File: config.mk
export PLATFORM = asap7
export DESIGN_NAME = match_stats
export DESIGN_NICKNAME = d
export VERILOG_FILES = /design/src/rtl/match_stats.sv
export SDC_FILE = /design/constraint.sdc
export NUM_CORES = 1
export LEC_CHECK = 0
export BUFFER_PORTS_ARGS = -buffer_cell BUFx2_ASAP7_75t_R
export CORE_MARGIN = 1.5
export CORE_UTILIZATION = 50
export CORNER = WC
export DETAILED_ROUTE_END_ITERATION = 8
export PLACE_DENSITY = 0.78
export SLEW_MARGIN = 20
export SYNTH_ARGS = -nofsm -noshare
export SYNTH_HDL_FRONTEND = slang
export SYNTH_SLANG_ARGS = --single-unit
File: constraint.sdc
# times in ps, capacitances in fF
create_clock -name i_clk -period 1070 [get_ports i_clk]
set_input_delay 107 -clock i_clk [delete_from_list [all_inputs] [get_ports i_clk]]
set_output_delay 107 -clock i_clk [all_outputs]
set_load 5 [all_outputs]
File: src/rtl/match_stats.sv
// rtl/match_stats.sv - match statistics: saturating total, windowed burst count, inter-match gaps
module match_stats #(
    parameter int unsigned CNT_W   = 8,
    parameter int unsigned WIN_LEN = 16,
    parameter int unsigned THRESH  = 3,
    parameter int unsigned GAP_W   = 8
) (
    input  logic             i_clk,
    input  logic             i_rst_n,
    input  logic             i_det,
    input  logic             i_en,
    input  logic             i_clr,
    output logic [CNT_W-1:0] o_total_cnt,
    output logic [CNT_W-1:0] o_win_cnt,
    output logic             o_win_valid,
    output logic             o_burst,
    output logic [GAP_W-1:0] o_last_gap,
    output logic [GAP_W-1:0] o_min_gap,
    output logic             o_gap_valid
);

    localparam int unsigned        WCYC_W    = $clog2(WIN_LEN);
    localparam logic [WCYC_W-1:0]  WCYC_LAST = WCYC_W'(WIN_LEN - 1);
    localparam logic [CNT_W-1:0]   CNT_MAX   = '1;
    localparam logic [GAP_W-1:0]   GAP_MAX   = '1;

    typedef enum logic {
        S_IDLE  = 1'b0,
        S_ARMED = 1'b1
    } gap_state_t;

    logic [CNT_W-1:0]  r_total_cnt;
    logic [CNT_W-1:0]  r_win_cnt;
    logic              r_win_valid;
    logic              r_burst;
    logic [WCYC_W-1:0] r_wcyc;
    logic [CNT_W-1:0]  r_acc;
    gap_state_t        r_state;
    gap_state_t        w_state_next;
    logic [GAP_W-1:0]  r_gap_ctr;
    logic [GAP_W-1:0]  r_last_gap;
    logic [GAP_W-1:0]  r_min_gap;
    logic              r_gap_valid;

    logic [CNT_W-1:0]  w_total_inc;
    logic [CNT_W-1:0]  w_acc_next;
    logic              w_win_end;
    logic              w_thresh_hit;
    logic [GAP_W-1:0]  w_gap_inc;
    logic              w_gap_fire;

    assign w_total_inc  = (r_total_cnt == CNT_MAX) ? r_total_cnt : r_total_cnt + CNT_W'(1);
    assign w_acc_next   = (i_det && (r_acc != CNT_MAX)) ? r_acc + CNT_W'(1) : r_acc;
    assign w_win_end    = (r_wcyc == WCYC_LAST);
    assign w_thresh_hit = (32'(w_acc_next) >= THRESH);
    assign w_gap_inc    = (r_gap_ctr == GAP_MAX) ? r_gap_ctr : r_gap_ctr + GAP_W'(1);

    always_ff @(posedge i_clk or negedge i_rst_n) begin
        if (!i_rst_n) begin
            r_total_cnt <= '0;
        end else if (i_clr) begin
            r_total_cnt <= '0;
        end else if (i_en && i_det) begin
            r_total_cnt <= w_total_inc;
        end
    end

    // The window-end cycle folds its own det into the closing window.
    always_ff @(posedge i_clk or negedge i_rst_n) begin
        if (!i_rst_n) begin
            r_wcyc      <= '0;
            r_acc       <= '0;
            r_win_cnt   <= '0;
            r_burst     <= 1'b0;
            r_win_valid <= 1'b0;
        end else if (i_clr) begin
            r_wcyc      <= '0;
            r_acc       <= '0;
            r_win_cnt   <= '0;
            r_burst     <= 1'b0;
            r_win_valid <= 1'b0;
        end else if (i_en) begin
            if (w_win_end) begin
                r_win_cnt   <= w_acc_next;
                r_burst     <= w_thresh_hit;
                r_win_valid <= 1'b1;
                r_acc       <= '0;
                r_wcyc      <= '0;
            end else begin
                r_acc       <= w_acc_next;
                r_wcyc      <= r_wcyc + WCYC_W'(1);
                r_win_valid <= 1'b0;
            end
        end else begin
            r_win_valid <= 1'b0;
        end
    end

    always_ff @(posedge i_clk or negedge i_rst_n) begin
        if (!i_rst_n) begin
            r_state <= S_IDLE;
        end else if (i_clr) begin
            r_state <= S_IDLE;
        end else begin
            r_state <= w_state_next;
        end
    end

    always_comb begin
        w_state_next = r_state;
        w_gap_fire   = 1'b0;
        case (r_state)
            S_IDLE: begin
                if (i_en && i_det) begin
                    w_state_next = S_ARMED;
                end
            end
            S_ARMED: begin
                if (i_en && i_det) begin
                    w_gap_fire = 1'b1;
                end
            end
            default: begin
                w_state_next = S_IDLE;
            end
        endcase
    end

    // Gap counter restarts at 0 on every match; a fired gap is counter+1.
    always_ff @(posedge i_clk or negedge i_rst_n) begin
        if (!i_rst_n) begin
            r_gap_ctr   <= '0;
            r_last_gap  <= '0;
            r_min_gap   <= GAP_MAX;
            r_gap_valid <= 1'b0;
        end else if (i_clr) begin
            r_gap_ctr   <= '0;
            r_last_gap  <= '0;
            r_min_gap   <= GAP_MAX;
            r_gap_valid <= 1'b0;
        end else if (i_en) begin
            r_gap_valid <= w_gap_fire;
            if (w_gap_fire) begin
                r_last_gap <= w_gap_inc;
                if (w_gap_inc < r_min_gap) begin
                    r_min_gap <= w_gap_inc;
                end
            end
            if ((r_state == S_ARMED) && !i_det) begin
                r_gap_ctr <= w_gap_inc;
            end else begin
                r_gap_ctr <= '0;
            end
        end else begin
            r_gap_valid <= 1'b0;
        end
    end

    assign o_total_cnt = r_total_cnt;
    assign o_win_cnt   = r_win_cnt;
    assign o_win_valid = r_win_valid;
    assign o_burst     = r_burst;
    assign o_last_gap  = r_last_gap;
    assign o_min_gap   = r_min_gap;
    assign o_gap_valid = r_gap_valid;

endmodule

==> reports/results.ini, run 1 <==
[setup_path]
cp_top_family=simple AND/OR/NAND/NOR gates
crit_path_cell_trace=OR5x1, XOR2x1, OR3x1, OA211x2, OA211x2, NOR2x2, OA21x2
critPathRequiredTime_ps=1147
slowest_delay_ps=164
path_depth=7
critPathArrivalTime_ps=711
critPathMostFrequentCell=OA211x2
r2r_cells=7
cp-start-kind=flip-flop
cp_slowest_cell=DFFASRHQNx1
cp-end-kind=flip-flop
critical_path_class=flip-flop to flip-flop
crit_fanout=10
crit_buf_inv=0

[die]
pin_count=40
start_util=0.521
rows=35
die_area_um2=164
chipWidth_um=12.8
fp.dieH_um=12.8
core_um2=92.4

[clock_network]
holdBufCountCts=0
clockRootBuffer=BUFx2
cts_resized=0
cts_buffer_depth=2
h-tree-depth=2
numCtsBuffers=5
post-cts-setup-buffers=0
path_clk_slew_ps=84
clkSinkCount=56
clk_latency_ps=92
cts_tree=done

[synth]
synth_flop_cell=DFFASRHQNx1
synth_top_cell_by_area=DFFASRHQNx1
synth_top_cell_area_share=0.441
synth_most_common_cell=DFFASRHQNx1
synth-seq-area-share=0.441
async_flop_share=1.00
synth.avg_cell_area_um2=0.141
synth_area_um2=48.1
synth_cell_type_count=31
synth_cells=341
ys.warnings.count=1
synthTopCellsByArea=DFFASRHQNx1, OA211x2, INVx1, OAI22x1, AO21x1
synth-seq-cells=56
synthTopCellsByCount=DFFASRHQNx1, INVx1, BUFx2, AO21x1, OA211x2

[timing]
slew_headroom=0.336
finClkSkew_ps=12.0
fmax_mhz=1580
fin_crit_sh=0.592
drv_slew=0
setup_ws_ps=436
setup_tns_ps=0
rsz0062_at_grt=false
finalHoldViolCount=0
worst_pin_slew_ps=212
setup_violations=0
fin_crit_ps=634

[grt]
m3_usage=0.116
grt_max_degree=33
grt_overflow=0
grt_use_m2=0.143
grt_usage=0.0600
grt_pass1_vias=2869
use_m4=0.0198
busiest_layer=M2
grt_pass1_wl_mm=1.35

[place]
dp_slack_ps=446
port_buffers=39
place_area_um2=52.7
gp_congestion=0.555
place_inst=476
hpwlAfterDp_um=616

[routing]
wl_per_cell_um=1.67
dr_wl_m4_um=79
vias=3233
drtIter0Drc=117
detail_route.first_pass.iterations=4
viasPerCell=6.68
dr_wl_m3_um=378
antenna_left=0
drc=0
routedLengthm2_um=325
wl_um=809

[power]
p_switching_w=0.0000246
power_density_nw_per_um2=1260
pwr-share-comb=0.168
power.share.switching=0.365
p_leak_nw=579
irDropWorstVdd_uv=520
seqPwrFrac=0.481
clockPowerShare=0.351
intPower_w=0.0000424

[run_status]
status=complete, no violations

[cells_and_area]
antennaDiodeCount=0
design_area_um2=53.7
n_fill_cell=500
drive_above_1_share=0.295
layoutNonFillerInstCount=484
fin_nets=418
syn2layout_area_growth_pct=11.5

[worst_hold_path]
min_path_type=primary input to async pin

[run]
drv_cap=0

cells in the final DEF (no fill, tap or decap), types with 2 or more instances in the layout:
master,count
OR5x1,5
XOR2x2,4
NAND2x1,11
OA211x2,20
DFFASRHQNx1,56
OAI22x1,13
OAI21x1,13
BUFx2,45
INVx1,50
AO221x1,2
AOI21x1,9
OR3x1,18
AND3x1,12
TIEHIx1,56
AO21x1,21
OR4x1,4
AND4x1,2
NOR2x2,2
XNOR2x2,7
OA21x2,13
NOR2x1,16
NOR3x1,2
OR4x2,3
AND2x2,9
OR2x2,14
sequential cells by signal (all words and copies together) (netlist names):
name,cells
o_last_gap,8
o_min_gap,8
o_total_cnt,8
o_win_cnt,8
r_acc,8
r_gap_ctr,8
r_wcyc,4
o_burst,1
o_gap_valid,1
o_win_valid,1
r_state,1
stage by stage:
stage	power (W)	util	hold WS, ps
after detailed placement	0.0000449	0.570	83.4
after global routing	0.0000699	0.581	7.99
after global placement	0.0000447	0.570	82.7
after CTS	0.0000677	0.581	12.5
after floorplan	0.0000427	-	64.2
final	0.0000676	0.581	13.0
cell families after synthesis:
logic type	after synthesis	synth area share
flops	56	0.441
other cells	1	0.000909
buf+inv	81	0.106
compound gates	93	0.222
xor+xnor	12	0.0403
simple gates	98	0.190
path summary, 6_finish.rpt:
check	start	to	slack, ps
max	r_gap_ctr[0]	o_min_gap[0]	436
min	i_rst_n	o_last_gap[0]	13
max in group asynchronous	i_rst_n	o_min_gap[6]	829
min in group i_clk	i_clr	r_state	54
min reg2reg	o_win_cnt[2]	o_win_cnt[2]	80
max reg2reg	r_gap_ctr[0]	o_min_gap[0]	436
per-layer routing:
metal	vias up	part of all wire
M2	1774	0.40
M3	204	0.47
M4	31	0.098
M6	0	0
M7	-	0
M5	0	0.032
M1	1224	-
power groups by stage:
stage	Sequential, W	Clock, W	Combinational, W
after floorplan	0.0000331	0	0.00000964
after global placement	0.0000335	0	0.0000112
after detailed placement	0.0000335	0	0.0000113
after CTS	0.0000325	0.0000239	0.0000114
after global routing	0.0000327	0.0000252	0.0000120
final	0.0000325	0.0000237	0.0000113
layout make-up:
| type | count | area (µm²) | share of cell area |
|---|---|---|---|
| multi-input combinational | 203 | 21.8 | 0.406 |
| sequential | 56 | 21.2 | 0.396 |
| clock buffer | 6 | 0.539 | 0.0101 |
| clock inverter | 2 | 0.437 | 0.00815 |
| timing repair buffer | 41 | 3.00 | 0.0560 |
| tie | 56 | 2.45 | 0.0457 |
| inverter | 50 | 2.19 | 0.0408 |
| tap | 70 | 2.04 | 0.0380 |
(Power assumes the default switching activity.)
==> run 2: changes to the inputs <==
--- a/config.mk
+++ b/config.mk
@@ -5,6 +5,7 @@
 export SDC_FILE = /design/constraint.sdc
 export NUM_CORES = 1
 export LEC_CHECK = 0
+export ABC_AREA = 1
 export BUFFER_PORTS_ARGS = -buffer_cell BUFx2_ASAP7_75t_R
 export CORE_MARGIN = 1.5
 export CORE_UTILIZATION = 50
==> constraint.sdc (replaced) <==
# times in ps, capacitances in fF
create_clock -name i_clk -period 624 [get_ports i_clk]
set_input_delay 62.4 -clock i_clk [delete_from_list [all_inputs] [get_ports i_clk]]
set_output_delay 62.4 -clock i_clk [all_outputs]
set_load 5 [all_outputs]
==> reports/results.ini, run 2 <==
[cells_and_area]
final_common_cell=INVx1
antennaDiodeCount=0  ; unchanged
drive_above_1_share=0.212  ; -0.0827
final_core_util=0.591  ; +0.0101
design_area_um2=57.4  ; +7.0%
syn2layout_area_growth_pct=14.0
n_fill_cell=516  ; +3.2%
final_cell_mix=INVx1, DFFASRHQNx1, TIEHIx1
multi_input_area_um2=24.0  ; +10%
area.sequential_um2=21.2  ; unchanged
fin_nets=471  ; +13%

[clock_network]
clkSinkCount=56  ; unchanged
numCtsBuffers=5  ; unchanged
h-tree-depth=2  ; unchanged
cts_buffer_depth=2  ; unchanged
clk_latency_ps=95  ; +3 ps
path_clk_slew_ps=85  ; about the same
clockRootBuffer=BUFx2
cts_tree=done

[grt]
grt_usage=0.0662  ; +0.00619
grt_overflow=0  ; unchanged
grt_pass1_wl_mm=1.49  ; +10%
grt_pass1_vias=3152  ; +9.9%
grt_max_degree=40  ; +21%

[place]
gp_congestion=0.533  ; -4.1%
port_buffers=39  ; unchanged
hpwlAfterDp_um=699  ; +13%
place_area_um2=56.6  ; +7.4%

[setup_path]
crit_fanout=8  ; -2
critical_path_class=flip-flop to flip-flop
critPathArrivalTime_ps=637  ; -74 ps
cp-start-kind=flip-flop
cp-end-kind=flip-flop
critPathRequiredTime_ps=686  ; -461 ps

[synth]
synth_flop_cell=DFFASRHQNx1
synth_area_um2=50.3  ; +4.6%
synth-seq-cells=56  ; unchanged
synth-seq-area-share=0.422  ; -0.0194
synth_cells=377  ; +11%
async_flop_share=1.00  ; unchanged
synthTopCellsByCount=INVx1, DFFASRHQNx1, NOR2x1, NAND2x1, OAI21x1
synth_top_cell_by_area=DFFASRHQNx1
synthTopCellsByArea=DFFASRHQNx1, INVx1, NOR2x1, OAI21x1, NAND2x1
synth_most_common_cell=INVx1
synth_top_cell_area_share=0.422  ; -0.0194
synth.avg_cell_area_um2=0.134  ; -5.4%
ys.warnings.count=1  ; unchanged
synth_cell_type_count=27  ; -13%

[timing]
setup_tns_ps=0  ; unchanged
rsz0062_at_grt=false
finalHoldViolCount=0  ; unchanged
finClkSkew_ps=13.3  ; +1.29 ps
fin_crit_sh=0.920  ; +0.328
drv_slew=0  ; unchanged
fin_crit_ps=574  ; -59.5 ps
worst_pin_slew_ps=205  ; -7.33 ps
setup_violations=0  ; unchanged
holdWs_ps=6.24  ; -6.72 ps
slew_headroom=0.359  ; +0.0229
fmax_mhz=1740  ; +10%

[die]
start_util=0.518  ; -0.00261
core_um2=97.1  ; +5.1%
rows=36  ; +2.9%
fp.dieH_um=13.0  ; +1.7%
chipWidth_um=13.0  ; +1.7%
die_area_um2=170  ; +3.5%
pin_count=40  ; unchanged

[power]
irDropWorstVdd_uv=998  ; +92%
p_leak_nw=587  ; +1.4%
power_density_nw_per_um2=1910  ; +52%

[routing]
antenna_left=0  ; unchanged
detail_route.first_pass.iterations=3  ; -1
drtIter0Drc=79  ; -32%
drc=0  ; unchanged
viasPerCell=6.47  ; -3.2%
wl_um=896  ; +11%
wl_per_cell_um=1.66  ; -0.55%
vias=3486  ; +7.8%

[worst_hold_path]
min_path_type=primary input to async pin

[run_status]
status=complete, no violations

[run]
drv_cap=0  ; unchanged

## run 2: cell types whose count changed in the layout (fill, tap and decap cells not counted), sizes merged, moves of 11 or more
| cell | previous run | this run |
|---|---|---|
| AO32 | 0 | 14 |
| INV | 51 | 84 |
| NAND2 | 11 | 32 |
| NOR2 | 18 | 38 |
| OA211 | 20 | 0 |
| OAI21 | 13 | 24 |
| OR2 | 14 | 0 |
| OR3 | 18 | 5 |
## run 2: worst max-delay path, stage by stage, from the launching register on
cell         delay, ps
DFFASRHQNx1        127
NOR2x2              43
NAND3x1             65
OAI21x1             57
XOR2x2              70
NAND3x1             18
OAI21x1             80
NOR3x1              59
OAI21x1             24
## run 2: through the flow
| step | setup slack (ps) | std cells | power [W] |
|---|---|---|---|
| after floorplan | 104 | 432 | 0.0000685 |
| after global placement | 76.0 | 529 | 0.0000721 |
| after detailed placement | 67.6 | 529 | 0.0000723 |
| after CTS | 53.1 | 539 | 0.000110 |
| after global routing | 28.3 | 539 | 0.000113 |
| final | 50.0 | 539 | 0.000110 |
## run 2: power by group
group	switching [W]	internal, W	total [W]	leakage, nW
Sequential	0.00000112	0.0000516	0.0000528	112
Combinational	0.0000126	0.00000493	0.0000180	465
Clock	0.0000293	0.00000964	0.0000389	10.4
## run 2: path summary, 6_finish.rpt
path                                 to          from  cells past startpoint  slack (ps)
max                        o_min_gap[3]  r_gap_ctr[4]                      8          50
min                        o_win_cnt[1]       i_rst_n                      2           6
max in group asynchronous  r_gap_ctr[0]       i_rst_n                      3         456
min in group i_clk             r_acc[7]          i_en                      3           8
max reg2reg                o_min_gap[3]  r_gap_ctr[4]                      8          50
min reg2reg                o_win_cnt[7]  o_win_cnt[7]                      1          83
## run 2: cells by family (layout without fill, tap and decap cells)
group,count (synthesis),in the layout,share of synthesized area
simple gates,116,116,0.228
flops,56,56,0.422
other cells,1,56,0.000869
compound gates,94,94,0.215
buf+inv,100,135,0.102
xor+xnor,10,10,0.0319
## run 2: cell type report
class,count,area share
multi-input cells,220,0.417
flip-flops and latches,56,0.370
inverters,81,0.0628
repair buffers,46,0.0587
tie cells,56,0.0427
well taps,72,0.0366
clock buffers,5,0.00635
clock inverters,3,0.00559
## run 2: repair_timing
item,in CTS,in global routing
hold endpoints to repair,31,0
setup buffers,0,0
gates resized for setup,0,0
hold buffers,2,0
## run 2: metal layers
| layer | up-vias | routed length [µm] | global-route usage |
|---|---|---|---|
| M1 | 1320 | - | - |
| M2 | 1910 | 332 | 0.158 |
| M3 | 231 | 440 | 0.135 |
| M4 | 25 | 107 | 0.0173 |
| M5 | 0 | 16 | 0.0115 |
| M6 | 0 | 0 | 0 |
| M7 | - | 0 | 0 |
==> run 3: changes to the inputs <==
--- a/config.mk
+++ b/config.mk
@@ -5,7 +5,6 @@
 export SDC_FILE = /design/constraint.sdc
 export NUM_CORES = 1
 export LEC_CHECK = 0
-export ABC_AREA = 1
 export BUFFER_PORTS_ARGS = -buffer_cell BUFx2_ASAP7_75t_R
 export CORE_MARGIN = 1.5
 export CORE_UTILIZATION = 50
==> reports/results.ini, run 3 (synthesis results as in run 1) <==
[setup_path]
r2r-end=o_min_gap[4]
cp-start-kind=flip-flop
critical_path_class=flip-flop to flip-flop
r2r_slack_ps=42  ; -8 ps
critPathArrivalTime_ps=645  ; +9 ps
crit_start=r_gap_ctr[1]
r2r_cells=8  ; unchanged
rr_startpoint=r_gap_ctr[1]
endpoint=o_min_gap[4]
cp-end-kind=flip-flop
crit_fanout=9  ; +1
critPathRequiredTime_ps=687  ; about the same

[die]
pin_count=40  ; unchanged
die_area_um2=164  ; -3.4%
fp.dieH_um=12.8  ; -1.7%
core_um2=92.4  ; -4.9%
chipWidth_um=12.8  ; -1.7%
start_util=0.521  ; +0.00261
rows=35  ; -2.8%

[grt]
grt_pass1_vias=2891  ; -8.3%
grt_overflow=0  ; unchanged
grt_usage=0.0637  ; -0.00251
grt_pass1_wl_mm=1.40  ; -5.9%
grt_max_degree=37  ; -7.5%

[routing]
drtIter0Drc=103  ; +30%
dr_wl_m3_um=406  ; -7.7%
vias=3242  ; -7.0%
routedLengthm2_um=343  ; +3.3%
detail_route.first_pass.iterations=4  ; +1
antenna_left=0  ; unchanged
dr_wl_m4_um=76  ; -29%
wl_um=847  ; -5.5%
viasPerCell=6.62  ; +2.3%
wl_per_cell_um=1.73  ; +4.0%
drc=0  ; unchanged

[power]
power_density_nw_per_um2=1980  ; +3.5%
p_leak_nw=585  ; -0.38%
irDropWorstVdd_uv=905  ; -9.3%

[clock_network]
clockRootBuffer=BUFx2
cts_resized=0  ; unchanged
clk_latency_ps=87  ; -8 ps
clkSinkCount=56  ; unchanged
cts_tree=done
path_clk_slew_ps=72  ; -13 ps
numCtsBuffers=5  ; unchanged
holdBufCountCts=1  ; -1
h-tree-depth=2  ; unchanged
cts_buffer_depth=2  ; unchanged
post-cts-setup-buffers=0  ; unchanged

[place]
dp_slack_ps=53.2  ; -14.4 ps
port_buffers=39  ; unchanged
gp_congestion=0.555  ; +4.3%
hpwlAfterDp_um=650  ; -7.1%

[cells_and_area]
syn2layout_area_growth_pct=11.6
drive_above_1_share=0.305  ; +0.0928
final_cell_mix=DFFASRHQNx1, TIEHIx1, BUFx2
fin_nets=426  ; -9.6%
antennaDiodeCount=0  ; unchanged
n_fill_cell=525  ; +1.7%

[timing]
worst_pin_slew_ps=175  ; -30.2 ps
fin_crit_sh=0.932  ; +0.0124
setup_violations=0  ; unchanged
finClkSkew_ps=9.58  ; -3.73 ps
drv_slew=0  ; unchanged
setup_ws_ps=42.2  ; -7.77 ps
setup_tns_ps=0  ; unchanged
fin_crit_ps=582  ; +7.77 ps
slew_headroom=0.453  ; +0.0943
fmax_mhz=1720  ; -1.3%
finalHoldViolCount=0  ; unchanged
rsz0062_at_grt=false

[run]
drv_cap=0  ; unchanged

[run_status]
status=complete, no violations

[worst_hold_path]
min_path_type=primary input to async pin

## run 3: critical path: stages, from the launching register on
cell,delay [ps]
DFFASRHQNx1,106
BUFx2,56
OR4x2,87
XOR2x2,57
AO21x1,38
AO221x1,46
OA211x2,74
NOR2x2,46
OA21x2,48
## run 3: final cells by class
type | instances | area [µm²] | area share
timing repair buffer | 49 | 3.59 | 0.0668
multi-input combinational | 203 | 21.8 | 0.405
tie | 56 | 2.45 | 0.0456
tap | 70 | 2.04 | 0.0380
inverter | 50 | 2.19 | 0.0407
clock inverter | 1 | 0.0729 | 0.00136
clock buffer | 5 | 0.365 | 0.00679
sequential | 56 | 21.2 | 0.395
## run 3: stage by stage
step           utilization  cells  hold slack, ps  total power [W]  cell area (µm²)
2_1_floorplan            -    396            19.6        0.0000728             50.5
5_1_grt              0.581    490            9.26         0.000111             53.7
4_1_cts              0.581    490            12.0         0.000107             53.7
3_3_place_gp         0.576    483            82.9        0.0000764             53.2
6_report             0.581    490            10.0         0.000106             53.7
3_5_place_dp         0.576    483            83.3        0.0000766             53.2
## run 3: how the worst min path moves through the flow
| stage | start | to | slack (ps) | cells after the start |
|---|---|---|---|---|
| detailed placement | o_win_cnt[2] | o_win_cnt[2] | 83 | 1 |
| floorplan | i_rst_n | o_min_gap[0] | 20 | 0 |
| CTS | i_rst_n | o_last_gap[6] | 12 | 2 |
| finish | i_rst_n | o_last_gap[6] | 10 | 2 |
| global placement | o_win_cnt[1] | o_win_cnt[1] | 83 | 1 |
| global route | i_rst_n | o_last_gap[1] | 9 | 2 |
## run 3: metal layers
layer,GRT usage,share of wire
M4,0.0206,0.090
M7,0,0
M5,0.0142,0.025
M2,0.153,0.40
M6,0,0
M3,0.124,0.48
## run 3: power by group
| part | internal [W] | switching [W] | total, W |
|---|---|---|---|
| Clock | 0.00000711 | 0.0000243 | 0.0000314 |
| Combinational | 0.00000666 | 0.0000123 | 0.0000194 |
| Sequential | 0.0000531 | 0.00000229 | 0.0000555 |
| Total | 0.0000669 | 0.0000388 | 0.000106 |
